===== config.mk =====
export PLATFORM = ihp-sg13g2
export DESIGN_NAME = dm_store_drain
export DESIGN_NICKNAME = d
export VERILOG_FILES = /design/src/rtl/dm_pkg.sv /design/src/rtl/dm_store_align.sv /design/src/rtl/dm_store_drain.sv
export SDC_FILE = /design/constraint.sdc
export NUM_CORES = 1
export LEC_CHECK = 0
export BUFFER_PORTS_ARGS = -buffer_cell sg13g2_buf_2
export CORE_ASPECT_RATIO = 1.1
export CORE_MARGIN = 25
export CORE_UTILIZATION = 54
export CTS_BUF_LIST = sg13g2_buf_16
export CTS_CLUSTER_SIZE = 7
export DETAILED_ROUTE_END_ITERATION = 16
export HOLD_SLACK_MARGIN = 0.05
export PLACE_DENSITY = 0.95
export REMOVE_ABC_BUFFERS = 1
export SLEW_MARGIN = 10
export SYNTH_ARGS = -nofsm -noshare
export SYNTH_HDL_FRONTEND = slang
export SYNTH_SLANG_ARGS = --single-unit

===== constraint.sdc =====
create_clock -name clk -period 3.3 [get_ports clk]
set_clock_uncertainty 0.15 [all_clocks]
set_input_delay 0.165 -clock clk [delete_from_list [all_inputs] [get_ports clk]]
set_output_delay 0.165 -clock clk [all_outputs]
set_load 0.02 [all_outputs]

===== src/rtl/dm_pkg.sv =====
// Shared entry layout, funct3 / error-code encodings and FSM state for the store drain.
package dm_pkg;

    localparam int unsigned EntryW  = 74;
    localparam int unsigned AddrLsb = 42;
    localparam int unsigned AddrW   = 32;
    localparam int unsigned DataLsb = 10;
    localparam int unsigned DataW   = 32;
    localparam int unsigned F3Lsb   = 7;
    localparam int unsigned F3W     = 3;
    localparam int unsigned IdLsb   = 0;
    localparam int unsigned IdW     = 7;

    localparam logic [2:0] F3Sb = 3'b000;
    localparam logic [2:0] F3Sh = 3'b001;
    localparam logic [2:0] F3Sw = 3'b010;

    localparam logic [1:0] ErrNone     = 2'b00;
    localparam logic [1:0] ErrMisalign = 2'b01;
    localparam logic [1:0] ErrFunct3   = 2'b10;
    localparam logic [1:0] ErrTimeout  = 2'b11;

    typedef enum logic {
        StIdle = 1'b0,
        StReq  = 1'b1
    } state_e;

endpackage


===== src/rtl/dm_store_align.sv =====
// Store lane steering: byte strobes, replicated write data and legality of one store entry.
module dm_store_align
    import dm_pkg::*;
(
    input  logic [1:0]  addr_lo_i,
    input  logic [2:0]  funct3_i,
    input  logic [31:0] data_i,
    output logic [31:0] wdata_o,
    output logic [3:0]  wstrb_o,
    output logic        misaligned_o,
    output logic        illegal_o
);

    always_comb begin
        wdata_o      = data_i;
        wstrb_o      = 4'b0000;
        misaligned_o = 1'b0;
        illegal_o    = 1'b0;
        case (funct3_i)
            F3Sb: begin
                wdata_o = {4{data_i[7:0]}};
                wstrb_o = 4'b0001 << addr_lo_i;
            end
            F3Sh: begin
                wdata_o      = {2{data_i[15:0]}};
                wstrb_o      = addr_lo_i[1] ? 4'b1100 : 4'b0011;
                misaligned_o = addr_lo_i[0];
            end
            F3Sw: begin
                wstrb_o      = 4'b1111;
                misaligned_o = (addr_lo_i != 2'b00);
            end
            default: illegal_o = 1'b1;
        endcase
    end

endmodule


===== src/rtl/dm_store_drain.sv =====
// Drains the MEM-stage store FIFO into data memory over a req/ack handshake.
// Optional request timeout is enabled by defining DM_DRAIN_TIMEOUT_EN.
module dm_store_drain
    import dm_pkg::*;
#(
    parameter int unsigned TIMEOUT = 255
) (
    input  logic              clk,
    input  logic              rst_n,
    input  logic [EntryW-1:0] fifo_data,
    input  logic              fifo_empty,
    output logic              fifo_rd_en,
    output logic              dm_req,
    output logic [31:0]       dm_addr,
    output logic [31:0]       dm_wdata,
    output logic [3:0]        dm_wstrb,
    input  logic              dm_ack,
    output logic              st_done,
    output logic              st_err,
    output logic [1:0]        st_err_code,
    output logic [6:0]        st_id,
    output logic              drain_busy
);

    logic [AddrW-1:0] head_addr;
    logic [DataW-1:0] head_data;
    logic [F3W-1:0]   head_f3;
    logic [IdW-1:0]   head_id;
    logic [31:0]      head_wdata;
    logic [3:0]       head_wstrb;
    logic             head_misal, head_illegal, head_ok;
    logic [1:0]       head_code;

    assign head_addr = fifo_data[AddrLsb +: AddrW];
    assign head_data = fifo_data[DataLsb +: DataW];
    assign head_f3   = fifo_data[F3Lsb +: F3W];
    assign head_id   = fifo_data[IdLsb +: IdW];

    dm_store_align u_align (
        .addr_lo_i    (head_addr[1:0]),
        .funct3_i     (head_f3),
        .data_i       (head_data),
        .wdata_o      (head_wdata),
        .wstrb_o      (head_wstrb),
        .misaligned_o (head_misal),
        .illegal_o    (head_illegal)
    );

    assign head_ok   = ~head_misal & ~head_illegal;
    assign head_code = head_illegal ? ErrFunct3 : ErrMisalign;

    state_e         state_q, state_d;
    logic [31:0]    addr_q, addr_d, wdata_q, wdata_d;
    logic [3:0]     wstrb_q, wstrb_d;
    logic [IdW-1:0] id_q, id_d, st_id_q, st_id_d;
    logic           done_q, done_d, err_q, err_d;
    logic [1:0]     code_q, code_d;
    logic           tmo, fin;

`ifdef DM_DRAIN_TIMEOUT_EN
    localparam int unsigned CntW = (TIMEOUT > 1) ? $clog2(TIMEOUT) : 1;
    logic [CntW-1:0] cnt_q, cnt_d;

    assign tmo   = (state_q == StReq) && !dm_ack && (cnt_q == CntW'(TIMEOUT - 1));
    assign cnt_d = ((state_q == StReq) && !fin) ? cnt_q + 1'b1 : '0;

    always_ff @(posedge clk or negedge rst_n) begin
        if (!rst_n) cnt_q <= '0;
        else        cnt_q <= cnt_d;
    end
`else
    logic unused_timeout;
    assign unused_timeout = ^TIMEOUT;
    assign tmo            = 1'b0;
`endif

    assign fin = (state_q == StReq) && (dm_ack || tmo);

    // Illegal heads are only popped from IDLE, so st_err never lands on a st_done cycle.
    always_comb begin
        state_d    = state_q;
        addr_d     = addr_q;
        wdata_d    = wdata_q;
        wstrb_d    = wstrb_q;
        id_d       = id_q;
        done_d     = 1'b0;
        err_d      = 1'b0;
        code_d     = ErrNone;
        st_id_d    = st_id_q;
        fifo_rd_en = 1'b0;
        unique case (state_q)
            StIdle: begin
                if (!fifo_empty) begin
                    fifo_rd_en = 1'b1;
                    if (head_ok) begin
                        addr_d  = {head_addr[31:2], 2'b00};
                        wdata_d = head_wdata;
                        wstrb_d = head_wstrb;
                        id_d    = head_id;
                        state_d = StReq;
                    end else begin
                        err_d   = 1'b1;
                        code_d  = head_code;
                        st_id_d = head_id;
                    end
                end
            end
            StReq: begin
                if (fin) begin
                    st_id_d = id_q;
                    if (dm_ack) begin
                        done_d = 1'b1;
                    end else begin
                        err_d  = 1'b1;
                        code_d = ErrTimeout;
                    end
                    if (!fifo_empty && head_ok) begin
                        fifo_rd_en = 1'b1;
                        addr_d     = {head_addr[31:2], 2'b00};
                        wdata_d    = head_wdata;
                        wstrb_d    = head_wstrb;
                        id_d       = head_id;
                    end else begin
                        state_d = StIdle;
                    end
                end
            end
            default: state_d = StIdle;
        endcase
    end

    always_ff @(posedge clk or negedge rst_n) begin
        if (!rst_n) begin
            state_q <= StIdle;
            addr_q  <= '0;
            wdata_q <= '0;
            wstrb_q <= '0;
            id_q    <= '0;
            done_q  <= 1'b0;
            err_q   <= 1'b0;
            code_q  <= ErrNone;
            st_id_q <= '0;
        end else begin
            state_q <= state_d;
            addr_q  <= addr_d;
            wdata_q <= wdata_d;
            wstrb_q <= wstrb_d;
            id_q    <= id_d;
            done_q  <= done_d;
            err_q   <= err_d;
            code_q  <= code_d;
            st_id_q <= st_id_d;
        end
    end

    assign dm_req      = (state_q == StReq);
    assign dm_addr     = addr_q;
    assign dm_wdata    = wdata_q;
    assign dm_wstrb    = wstrb_q;
    assign st_done     = done_q;
    assign st_err      = err_q;
    assign st_err_code = code_q;
    assign st_id       = st_id_q;
    assign drain_busy  = (state_q != StIdle) || !fifo_empty;

endmodule

==> results of run 1 <==
==> routing by layer <==
metal / vias up / routed length [um]
Metal3: 67 / 7320
Metal4: 2 / 345
Metal2: 1427 / 10050
Metal1: 1529 / -
Metal5: - / 6
==> worst paths after layout <==
path	start	to	cells past startpoint
worst min register to register	st_id[0]	st_id[0]	1
worst max-delay path	fifo_empty	dm_wdata[16]	9
min in group asynchronous	rst_n	dm_wdata[5]	2
worst max register to register	dm_req	dm_wdata[16]	6
worst min-delay path	fifo_data[38]	dm_wdata[28]	4
max in group asynchronous	rst_n	id_q[4]	6
==> flip-flops by register name (all words and copies together), names as in the netlist <==
| register | cells |
|---|---|
| id_q | 7 |
| st_err_code | 2 |
| dm_addr | 30 |
| st_done | 1 |
| dm_req | 1 |
| st_err | 1 |
| dm_wdata | 32 |
| dm_wstrb | 4 |
| st_id | 7 |
==> metrics by stage <==
step                instances  worst slack, ps  area (sq um)
floorplan                 259            718.2          6657
global placement          449             1527          8321
detailed placement        449             1483          8321
CTS                       526             1487          9952
global route              526             1312          9952
finish                    526             1487          9952
==> kinds of logic after synthesis <==
| kind of cell | share of synthesized area |
|---|---|
| buffers and inverters | 0.06501 |
| multiplexers | 0.2636 |
| flip-flops | 0.5874 |
| AO/OA/AOI/OAI | 0.03532 |
| AND/OR/NAND/NOR | 0.04761 |
| other | 0.001024 |
==> report_power, final <==
part,switching (W),internal (W)
clock,0.000324,0.000752
sequential,0.0000897,0.00170
combinational,0.000316,0.000316
==> area by class of cell <==
| cell class | instances | area (sq um) | share of cell area |
|---|---|---|---|
| sequential | 85 | 4164 | 0.4184 |
| timing repair buffer | 239 | 2464 | 0.2476 |
| clock buffer | 17 | 771.1 | 0.07748 |
| multi-input combinational | 168 | 2457 | 0.2469 |
| tie | 2 | 14.52 | 0.001459 |
| inverter | 4 | 21.77 | 0.002188 |
| clock inverter | 11 | 59.88 | 0.006016 |
==> cells in the final DEF, fill, tap and decap left out <==
master | synthesis | layout
a21oi_1 | 22 | 22
a221oi_1 | 1 | 1
and2_1 | 3 | 3
buf_1 | 7 | 33
buf_16 | 7 | 17
buf_2 | 0 | 157
dfrbpq_1 | 85 | 85
dlygate4sd3_1 | 0 | 49
inv_1 | 4 | 15
mux2_1 | 103 | 103
nand2_1 | 3 | 3
nand2b_1 | 3 | 3
nor2_1 | 12 | 12
nor2_2 | 2 | 2
nor2b_1 | 11 | 11
nor3_2 | 2 | 2
nor4_1 | 1 | 1
o21ai_1 | 4 | 4
or2_1 | 1 | 1
tielo | 1 | 2
==> worst max-delay path, stage by stage <==
cell,delay [ps]
dlygate4sd3_1,350
buf_2,90
nor2_1,40
o21ai_1,70
nand2b_1,190
buf_1,210
buf_1,200
buf_1,230
mux2_1,210
==> what timing repair did <==
| action | CTS | global route |
|---|---|---|
| endpoints found under the setup margin | 0 | 0 |
| resized for setup | 0 | 0 |
| hold buffers | 49 | 0 |
| endpoints found under the hold margin | 50 | 0 |
==> summary.txt, run 1 <==
Logic synthesis
  • Register area share after synthesis: 0.5874
  • Count of cell types in the netlist: 19
  • Synth Register Bits: 85
  • Cells after synthesis: 275
  • Yosys warnings: 1
  • Post-Synthesis Cell Area: 7089 sq um
  • Largest cells by area after synthesis: dfrbpq_1 59%, mux2_1 26%, buf_16 4.5%
  • Syn Area/Cell: 25.78 sq um
  • Most numerous cell in the Yosys netlist: mux2_1
  • Top cell type's share of synthesized area: 0.5874
  • Post-synth top cells: 103 x mux2_1, 85 x dfrbpq_1, 22 x a21oi_1, 12 x nor2_1, 11 x nor2b_1
  • Dominant cell type by area after synthesis: dfrbpq_1
  • Most used DFF post-synth: dfrbpq_1

Critical path
  • Reg-to-reg slack, setup: 1680 ps
  • CP arrival: 1750 ps
  • Largest fanout on the critical path: 8
  • CP Capture Type: flip-flop
  • Setup CP Type: in -> reg
  • Critical path required time: 3240 ps
  • Crit start category: input port

Timing
  • Worst slew pin tran: 474.3 ps
  • Period Utilization, post-route: 0.5492
  • Post-route minimum period: 1813 ps
  • RSZ-0062 raised after global routing: no
  • TNS Setup: 0 ps
  • Setup Viol. Count Final: 0
  • Max-slew violations: 0
  • Max Clk Rate: 551.7 MHz
  • Slew Limit Headroom: 0.8108
  • WHS: 81.31 ps
  • Max-fanout violation count: 1
  • Endpoints failing hold: 0

Die
  • CORE AREA: 12710 sq um
  • Die X: 159.2 um
  • Die Area: 27100 sq um
  • Starting density of the core: 0.5577
  • Io pins: 160
  • Die Ht: 170.2 um
  • Tap Cells: 0
  • Row cnt: 31

Routing
  • Drt pass-1 iters: 4
  • DRC viols: 0
  • DR vias: 3025
  • WL/cell: 33.68 um
  • Post-Route WL: 17.72 mm
  • DRT iter0 DRCs: 189
  • Routed vias/inst: 5.751
  • DRT antenna net count: 0

GRT
  • Grt Metal2 use: 0.2375
  • GR peak layer: Metal2
  • First-pass GRT wire length: 25.80 mm
  • Metal3 Usage GRT: 0.1285
  • Metal4 Usage GRT: 0
  • Largest net degree at the start of global routing: 17
  • Tot GR Track Use: 0.08808
  • Global route overflow: 0
  • Initial antenna violation count: 0
  • Vias in the first global route: 3207

Flow run
  • Max-cap violations: 0

Layout
  • Antenna Cells: 0
  • Post-layout util: 0.7829
  • Layout filler cell count: 434
  • Area Overhead vs Synth: 40.39%
  • Layout cell share with drive strength beyond 1: 0.3384
  • Nets: 595

CTS
  • Setup bufs post-CTS: 0
  • CTS tree: done
  • Cts bufs inserted: 17
  • Root Driver: buf_16
  • Clock tree buffer depth: 2
  • H-tree levels: 4
  • Clock transition at path regs: 20 ps
  • CTS Sinks: 85
  • Clk Latency, worst-skew pair: 210 ps

Run status
  • Status: complete, but fails checks
  • Failing checks: max-fanout violations

Power and ir drop
  • Total chip power: 0.003498 W
  • Cell area power density: 351.4 nW/um^2
  • Peak VDD IR: 0.004013 V
  • Static Leak: 280.1 nW

Placement
  • Routability cong.: 0.5790
  • PortBufs: 157
  • DP HPWL: 13.06 mm

Worst hold path
  • HP Class: in -> reg
No activity file was read; power rests on OpenSTA's default activity.
==> run 2, diff against run 1 <==
--- a/config.mk
+++ b/config.mk
@@ -5,15 +5,16 @@
 export SDC_FILE = /design/constraint.sdc
 export NUM_CORES = 1
 export LEC_CHECK = 0
+export ABC_AREA = 1
 export BUFFER_PORTS_ARGS = -buffer_cell sg13g2_buf_2
 export CORE_ASPECT_RATIO = 1.1
 export CORE_MARGIN = 25
-export CORE_UTILIZATION = 54
+export CORE_UTILIZATION = 51
 export CTS_BUF_LIST = sg13g2_buf_16
 export CTS_CLUSTER_SIZE = 7
 export DETAILED_ROUTE_END_ITERATION = 16
 export HOLD_SLACK_MARGIN = 0.05
-export PLACE_DENSITY = 0.95
+export PLACE_DENSITY = 0.92
 export REMOVE_ABC_BUFFERS = 1
 export SLEW_MARGIN = 10
 export SYNTH_ARGS = -nofsm -noshare
==> constraint.sdc (replaced) <==
create_clock -name clk -period 1.7 [get_ports clk]
set_clock_uncertainty 0.15 [all_clocks]
set_input_delay 0.085 -clock clk [delete_from_list [all_inputs] [get_ports clk]]
set_output_delay 0.085 -clock clk [all_outputs]
set_load 0.02 [all_outputs]
==> run 2 against run 1 <==
The run still ends with max-fanout violations unresolved. Synthesized area rose by 2.9%. Register-to-register slack got worse by 1300 ps. Worst hold slack got worse by 10 ps. Sequential power grew 92%. Critical path depth up 3. Via count is 37% higher. Setup slack worse by 1400 ps. Power rose by 95%. Wire length increased by 19%. Die area rose by 6.2%. Largest cell class unchanged.
==> summary.txt, run 2 <==
Routing
  • DRT antenna net count: 0
  • DR vias: 4152
  • Routed vias/inst: 5.596
  • Wire length on Metal2: 11.73 mm
  • Post-Route WL: 21.05 mm
  • Drt pass-1 iters: 5
  • DRC viols: 0
  • Routed length on Metal3: 8.143 mm
  • WL/cell: 28.37 um
  • DRT iter0 DRCs: 402
  • WL Metal4: 1.174 mm

Layout
  • Layout filler cell count: 519
  • Area taken by multi-input logic gates: 2237 sq um
  • Area Overhead vs Synth: 46.78%
  • Largest register FFs: 32
  • Nets: 811
  • Layout cell share with drive strength beyond 1: 0.2601
  • Commonest non-fill, non-tap cell in the layout: buf_2
  • Fin cells: 742
  • Commonest non-fill, non-tap cells in the layout: 167 x buf_2, 102 x nand2_1, 85 x dfrbpq_1
  • FF+latch area: 4164 sq um
  • Antenna Cells: 0

Die
  • Starting density of the core: 0.5322
  • CORE AREA: 13700 sq um
  • Row cnt: 32
  • Tap Cells: 0
  • Die Area: 28770 sq um
  • Io pins: 160
  • Die Ht: 175.4 um
  • Die X: 164.0 um

Placement
  • PortBufs: 157
  • DP HPWL: 14.50 mm
  • Routability cong.: 0.5708
  • Pre-CTS WS: 280.5 ps
  • DP Cell Count: 642

Power and ir drop
  • Cell area power density: 636.8 nW/um^2
  • Static Leak: 296.9 nW
  • Peak VDD IR: 0.009082 V
  • Total chip power: 0.006815 W

CTS
  • CTS Sinks: 85
  • Clk Latency, worst-skew pair: 210 ps
  • Clock tree buffer depth: 2
  • CTS tree: done
  • Root Driver: buf_16
  • Cts bufs inserted: 17
  • Setup bufs post-CTS: 0
  • H-tree levels: 4
  • Clock transition at path regs: 30 ps

Logic synthesis
  • Register area share after synthesis: 0.5710
  • Dominant cell type by area after synthesis: dfrbpq_1
  • Yosys warnings: 1
  • Syn Area/Cell: 16.13 sq um
  • Synth Register Bits: 85
  • Largest cells by area after synthesis: dfrbpq_1 57%, nand2_1 10%, o21ai_1 8.7%
  • Cells after synthesis: 452
  • Post-Synthesis Cell Area: 7292 sq um
  • Count of cell types in the netlist: 20
  • Top cell type's share of synthesized area: 0.5710
  • Post-synth top cells: 102 x nand2_1, 85 x dfrbpq_1, 73 x inv_1, 70 x o21ai_1, 39 x a21oi_1
  • Most used DFF post-synth: dfrbpq_1
  • Most numerous cell in the Yosys netlist: nand2_1

Critical path
  • Critical path required time: 1610 ps
  • Max stage delay on crit path: 360 ps
  • CP Buf/Inv Count: 6
  • Setup CP Type: in -> reg
  • Top delay family on crit path: buffers and inverters
  • Reg-to-reg slack, setup: 430 ps
  • Reg2Reg Depth: 8
  • CP max-delay cell: dlygate4sd3_1
  • Most used cell, CP: nand2_1
  • CP Cell Sequence: dlygate4sd3_1 -> buf_2 -> inv_1 -> nand2_1 -> nand3_1 -> nand2_1 -> nor3_2 -> buf_8 -> buf_2 -> buf_1 -> nand2_1 -> o21ai_1
  • Largest fanout on the critical path: 7
  • CP arrival: 1490 ps
  • Crit start category: input port
  • FF-to-FF End: dm_addr[17]
  • Worst reg2reg path startpoint: dm_req
  • CP Capture Type: flip-flop

Timing
  • Endpoints failing hold: 0
  • Post-route minimum period: 1575 ps
  • RSZ-0062 raised after global routing: no
  • Setup ws final: 125.0 ps
  • Setup Viol. Count Final: 0
  • Slew Limit Headroom: 0.8883
  • Max Clk Rate: 634.9 MHz
  • Period Utilization, post-route: 0.9264
  • Worst slew pin tran: 280.0 ps
  • WHS: 71.01 ps
  • Max-fanout violation count: 1
  • TNS Setup: 0 ps
  • Max-slew violations: 0

GRT
  • Global route overflow: 0
  • Vias in the first global route: 4062
  • Tot GR Track Use: 0.09941
  • Largest net degree at the start of global routing: 17
  • First-pass GRT wire length: 31.18 mm
  • Initial antenna violation count: 0

Run status
  • Failing checks: max-fanout violations
  • Status: complete, but fails checks

Flow run
  • Max-cap violations: 0

Worst hold path
  • HP Class: in -> async
## run 2: power by group
part	switching [W]	internal (W)
clock	0.000645	0.00146
sequential	0.000156	0.00327
combinational	0.000741	0.000540
## run 2: metrics by stage
step / area, sq um / utilization
final: 10700 / 0.7811
after global routing: 10700 / 0.7811
after CTS: 10700 / 0.7806
after detailed placement: 8689 / 0.6341
after global placement: 8689 / 0.6341
after floorplan: 6831 / -
## run 2: cells by family (layout without fill, tap and decap cells)
kind of cell,count (synthesis),in the layout,synth area share
flops,85,85,0.5710
other cells,1,2,0.0009953
simple gates,156,156,0.1655
buf+inv,98,387,0.1212
compound gates,112,112,0.1413
## run 2: cell type report
cell class                 count  area share
sequential                    85      0.3891
timing repair buffer         285      0.2841
clock inverter                11    0.005594
multi-input combinational    268      0.2090
tie                            2    0.001356
clock buffer                  17     0.07205
inverter                      74     0.03882
## run 2: routing by layer
| metal | up-vias | share of wire | GRT usage |
|---|---|---|---|
| Metal4 | 0 | 0.056 | 0.004829 |
| Metal1 | 2054 | - | - |
| Metal2 | 1917 | 0.56 | 0.2787 |
| Metal3 | 181 | 0.39 | 0.1304 |
| Metal5 | - | 0 | 0 |
## run 2: how the worst max path moves through the flow
stage,cells past startpoint,from,slack [ps],endpoint
2_1_floorplan,4,fifo_data[8],-1600,dm_wdata[24]
5_1_grt,12,fifo_data[43],5,dm_addr[17]
4_1_cts,12,fifo_data[42],150,dm_wdata[21]
3_3_place_gp,9,fifo_data[8],350,dm_addr[30]
3_5_place_dp,9,fifo_data[8],280,dm_addr[24]
6_report,12,fifo_data[42],130,dm_addr[17]
## run 2: repair_timing
action / CTS / global route
resized for setup: 0 / 4
setup endpoints to repair: 0 / 7
hold buffers: 72 / 0
hold endpoints to repair: 81 / 0
==> run 3, diff against run 2 <==
--- a/config.mk
+++ b/config.mk
@@ -8,13 +8,12 @@
 export ABC_AREA = 1
 export BUFFER_PORTS_ARGS = -buffer_cell sg13g2_buf_2
 export CORE_ASPECT_RATIO = 1.1
-export CORE_MARGIN = 25
 export CORE_UTILIZATION = 51
 export CTS_BUF_LIST = sg13g2_buf_16
 export CTS_CLUSTER_SIZE = 7
 export DETAILED_ROUTE_END_ITERATION = 16
 export HOLD_SLACK_MARGIN = 0.05
-export PLACE_DENSITY = 0.92
+export PLACE_DENSITY = 0.84
 export REMOVE_ABC_BUFFERS = 1
 export SLEW_MARGIN = 10
 export SYNTH_ARGS = -nofsm -noshare
==> run 3 against run 2 <==
Fmax fell by 2.4%. Largest power group unchanged. Power fell by 0.49%. Sequential power barely moved. Flip-flop and latch count did not move. Largest cell class unchanged. Non-clock buffer count rose by 5. The flow still finishes with violations (max-fanout violations). Combinational power barely moved.
==> summary.txt, run 3 (same netlist as run 2, synthesis figures left out) <==
Run status
  • Status: complete, but fails checks
  • Failing checks: max-fanout violations

CTS
  • Clock tree buffer depth: 2
  • Setup bufs post-CTS: 0
  • CTS tree: done
  • Clock transition at path regs: 20 ps
  • Cts bufs inserted: 17
  • H-tree levels: 4
  • Root Driver: buf_16
  • Clk Latency, worst-skew pair: 210 ps
  • CTS Sinks: 85

Critical path
  • Critical path required time: 1620 ps
  • Crit start category: input port
  • Largest fanout on the critical path: 8
  • CP Capture Type: flip-flop
  • Setup CP Type: in -> reg
  • CP arrival: 1530 ps

Timing
  • Endpoints failing hold: 0
  • Max-fanout violation count: 1
  • Worst slew pin tran: 271.4 ps
  • Period Utilization, post-route: 0.9495
  • Max Clk Rate: 619.5 MHz
  • Max-slew violations: 0
  • TNS Setup: 0 ps
  • Setup Viol. Count Final: 0
  • RSZ-0062 raised after global routing: no
  • Slew Limit Headroom: 0.8918
  • Post-route minimum period: 1614 ps

Die
  • Starting density of the core: 0.5322
  • Io pins: 160
  • CORE AREA: 13700 sq um
  • Die X: 149.0 um
  • Row cnt: 32
  • Die Area: 23900 sq um
  • Tap Cells: 0
  • Die Ht: 160.4 um

Placement
  • DP Cell Count: 645
  • Routability cong.: 0.5443
  • PortBufs: 157
  • DP HPWL: 13.24 mm

Routing
  • DRC viols: 0
  • Post-Route WL: 19.02 mm
  • Drt pass-1 iters: 4
  • DR vias: 4163
  • Routed vias/inst: 5.573
  • DRT antenna net count: 0
  • WL/cell: 25.46 um
  • DRT iter0 DRCs: 275

GRT
  • Global route overflow: 0
  • Initial antenna violation count: 0
  • Vias in the first global route: 4050
  • First-pass GRT wire length: 29.25 mm
  • Largest net degree at the start of global routing: 17
  • Tot GR Track Use: 0.1094

Layout
  • Commonest non-fill, non-tap cells in the layout: 166 x buf_2, 102 x nand2_1, 85 x dfrbpq_1
  • Fin cells: 747
  • Nets: 816
  • Antenna Cells: 0
  • Commonest non-fill, non-tap cell in the layout: buf_2
  • Largest register FFs: 32
  • Layout cell share with drive strength beyond 1: 0.2570
  • Area Overhead vs Synth: 47.50%
  • Layout filler cell count: 540
  • Post-layout util: 0.7850

Flow run
  • Max-cap violations: 0

Power and ir drop
  • Peak VDD IR: 0.01374 V
  • Static Leak: 289.7 nW
  • Cell area power density: 630.5 nW/um^2

Worst hold path
  • HP Class: in -> async
run 3: changes by cell type in the layout (fill, tap and decap cells not counted):
cell / change
buf_1: +4
buf_2: -1
dlygate4sd3_1: +2
run 3: cell type report:
| class | instances | area [sq um] | share of cell area |
|---|---|---|---|
| Timing Repair Buffer | 290 | 3094 | 0.2876 |
| Sequential cell | 85 | 4164 | 0.3871 |
| Multi-Input combinational cell | 268 | 2237 | 0.2080 |
| Tie cell | 2 | 14.52 | 0.001350 |
| Clock buffer | 17 | 771.1 | 0.07169 |
| Inverter | 74 | 415.5 | 0.03863 |
| Clock inverter | 11 | 59.88 | 0.005567 |
run 3: repair_timing:
item / in CTS / in global routing
hold buffers: 74 / 0
endpoints found under the hold margin: 80 / 0
resized for setup: 0 / 5
setup endpoints to repair: 0 / 9
run 3: worst paths after layout:
path / from / endpoint / slack [ps] / cells past startpoint
max: fifo_data[42] / dm_addr[28] / 90 / 12
min: rst_n / id_q[0] / 90 / 2
max reg2reg: dm_req / dm_addr[28] / 380 / 8
min reg2reg: dm_wdata[5] / dm_wdata[5] / 140 / 2
min in group clk: fifo_empty / dm_req / 90 / 5
max in group asynchronous: rst_n / dm_wdata[30] / 920 / 3
run 3: per-stage QoR:
stage	instance area, sq um	power (W)	hold WS (ps)	worst slack (ps)
2_1_floorplan	6831	0.003988	32.01	-1602
3_3_place_gp	8707	0.004511	99.22	338.5
3_5_place_dp	8707	0.004554	105.3	244.7
4_1_cts	10750	0.006785	75.12	115.6
5_1_grt	10760	0.007022	92.69	13.03
6_report	10760	0.006782	86.46	85.84
run 3: per-layer routing:
layer / vias up / GRT usage / wire, um
Metal5: - / 0 / 0
Metal4: 0 / 0.003007 / 997
Metal2: 1907 / 0.3086 / 10880
Metal3: 182 / 0.1435 / 7138
Metal1: 2074 / - / -
run 3: power by group:
part	internal [W]	switching, W
logic	0.000544	0.000712
clock network	0.00146	0.000638
registers	0.00327	0.000154
total	0.00528	0.00150
run 3: worst max-delay path, cell delays in order:
cell	delay, ps
dlygate4sd3_1	380
buf_2	100
inv_1	70
nand2_1	60
nand3_1	40
nand2_1	110
nor3_2	130
buf_8	120
buf_1	130
buf_1	160
nand2_1	90
o21ai_1	60
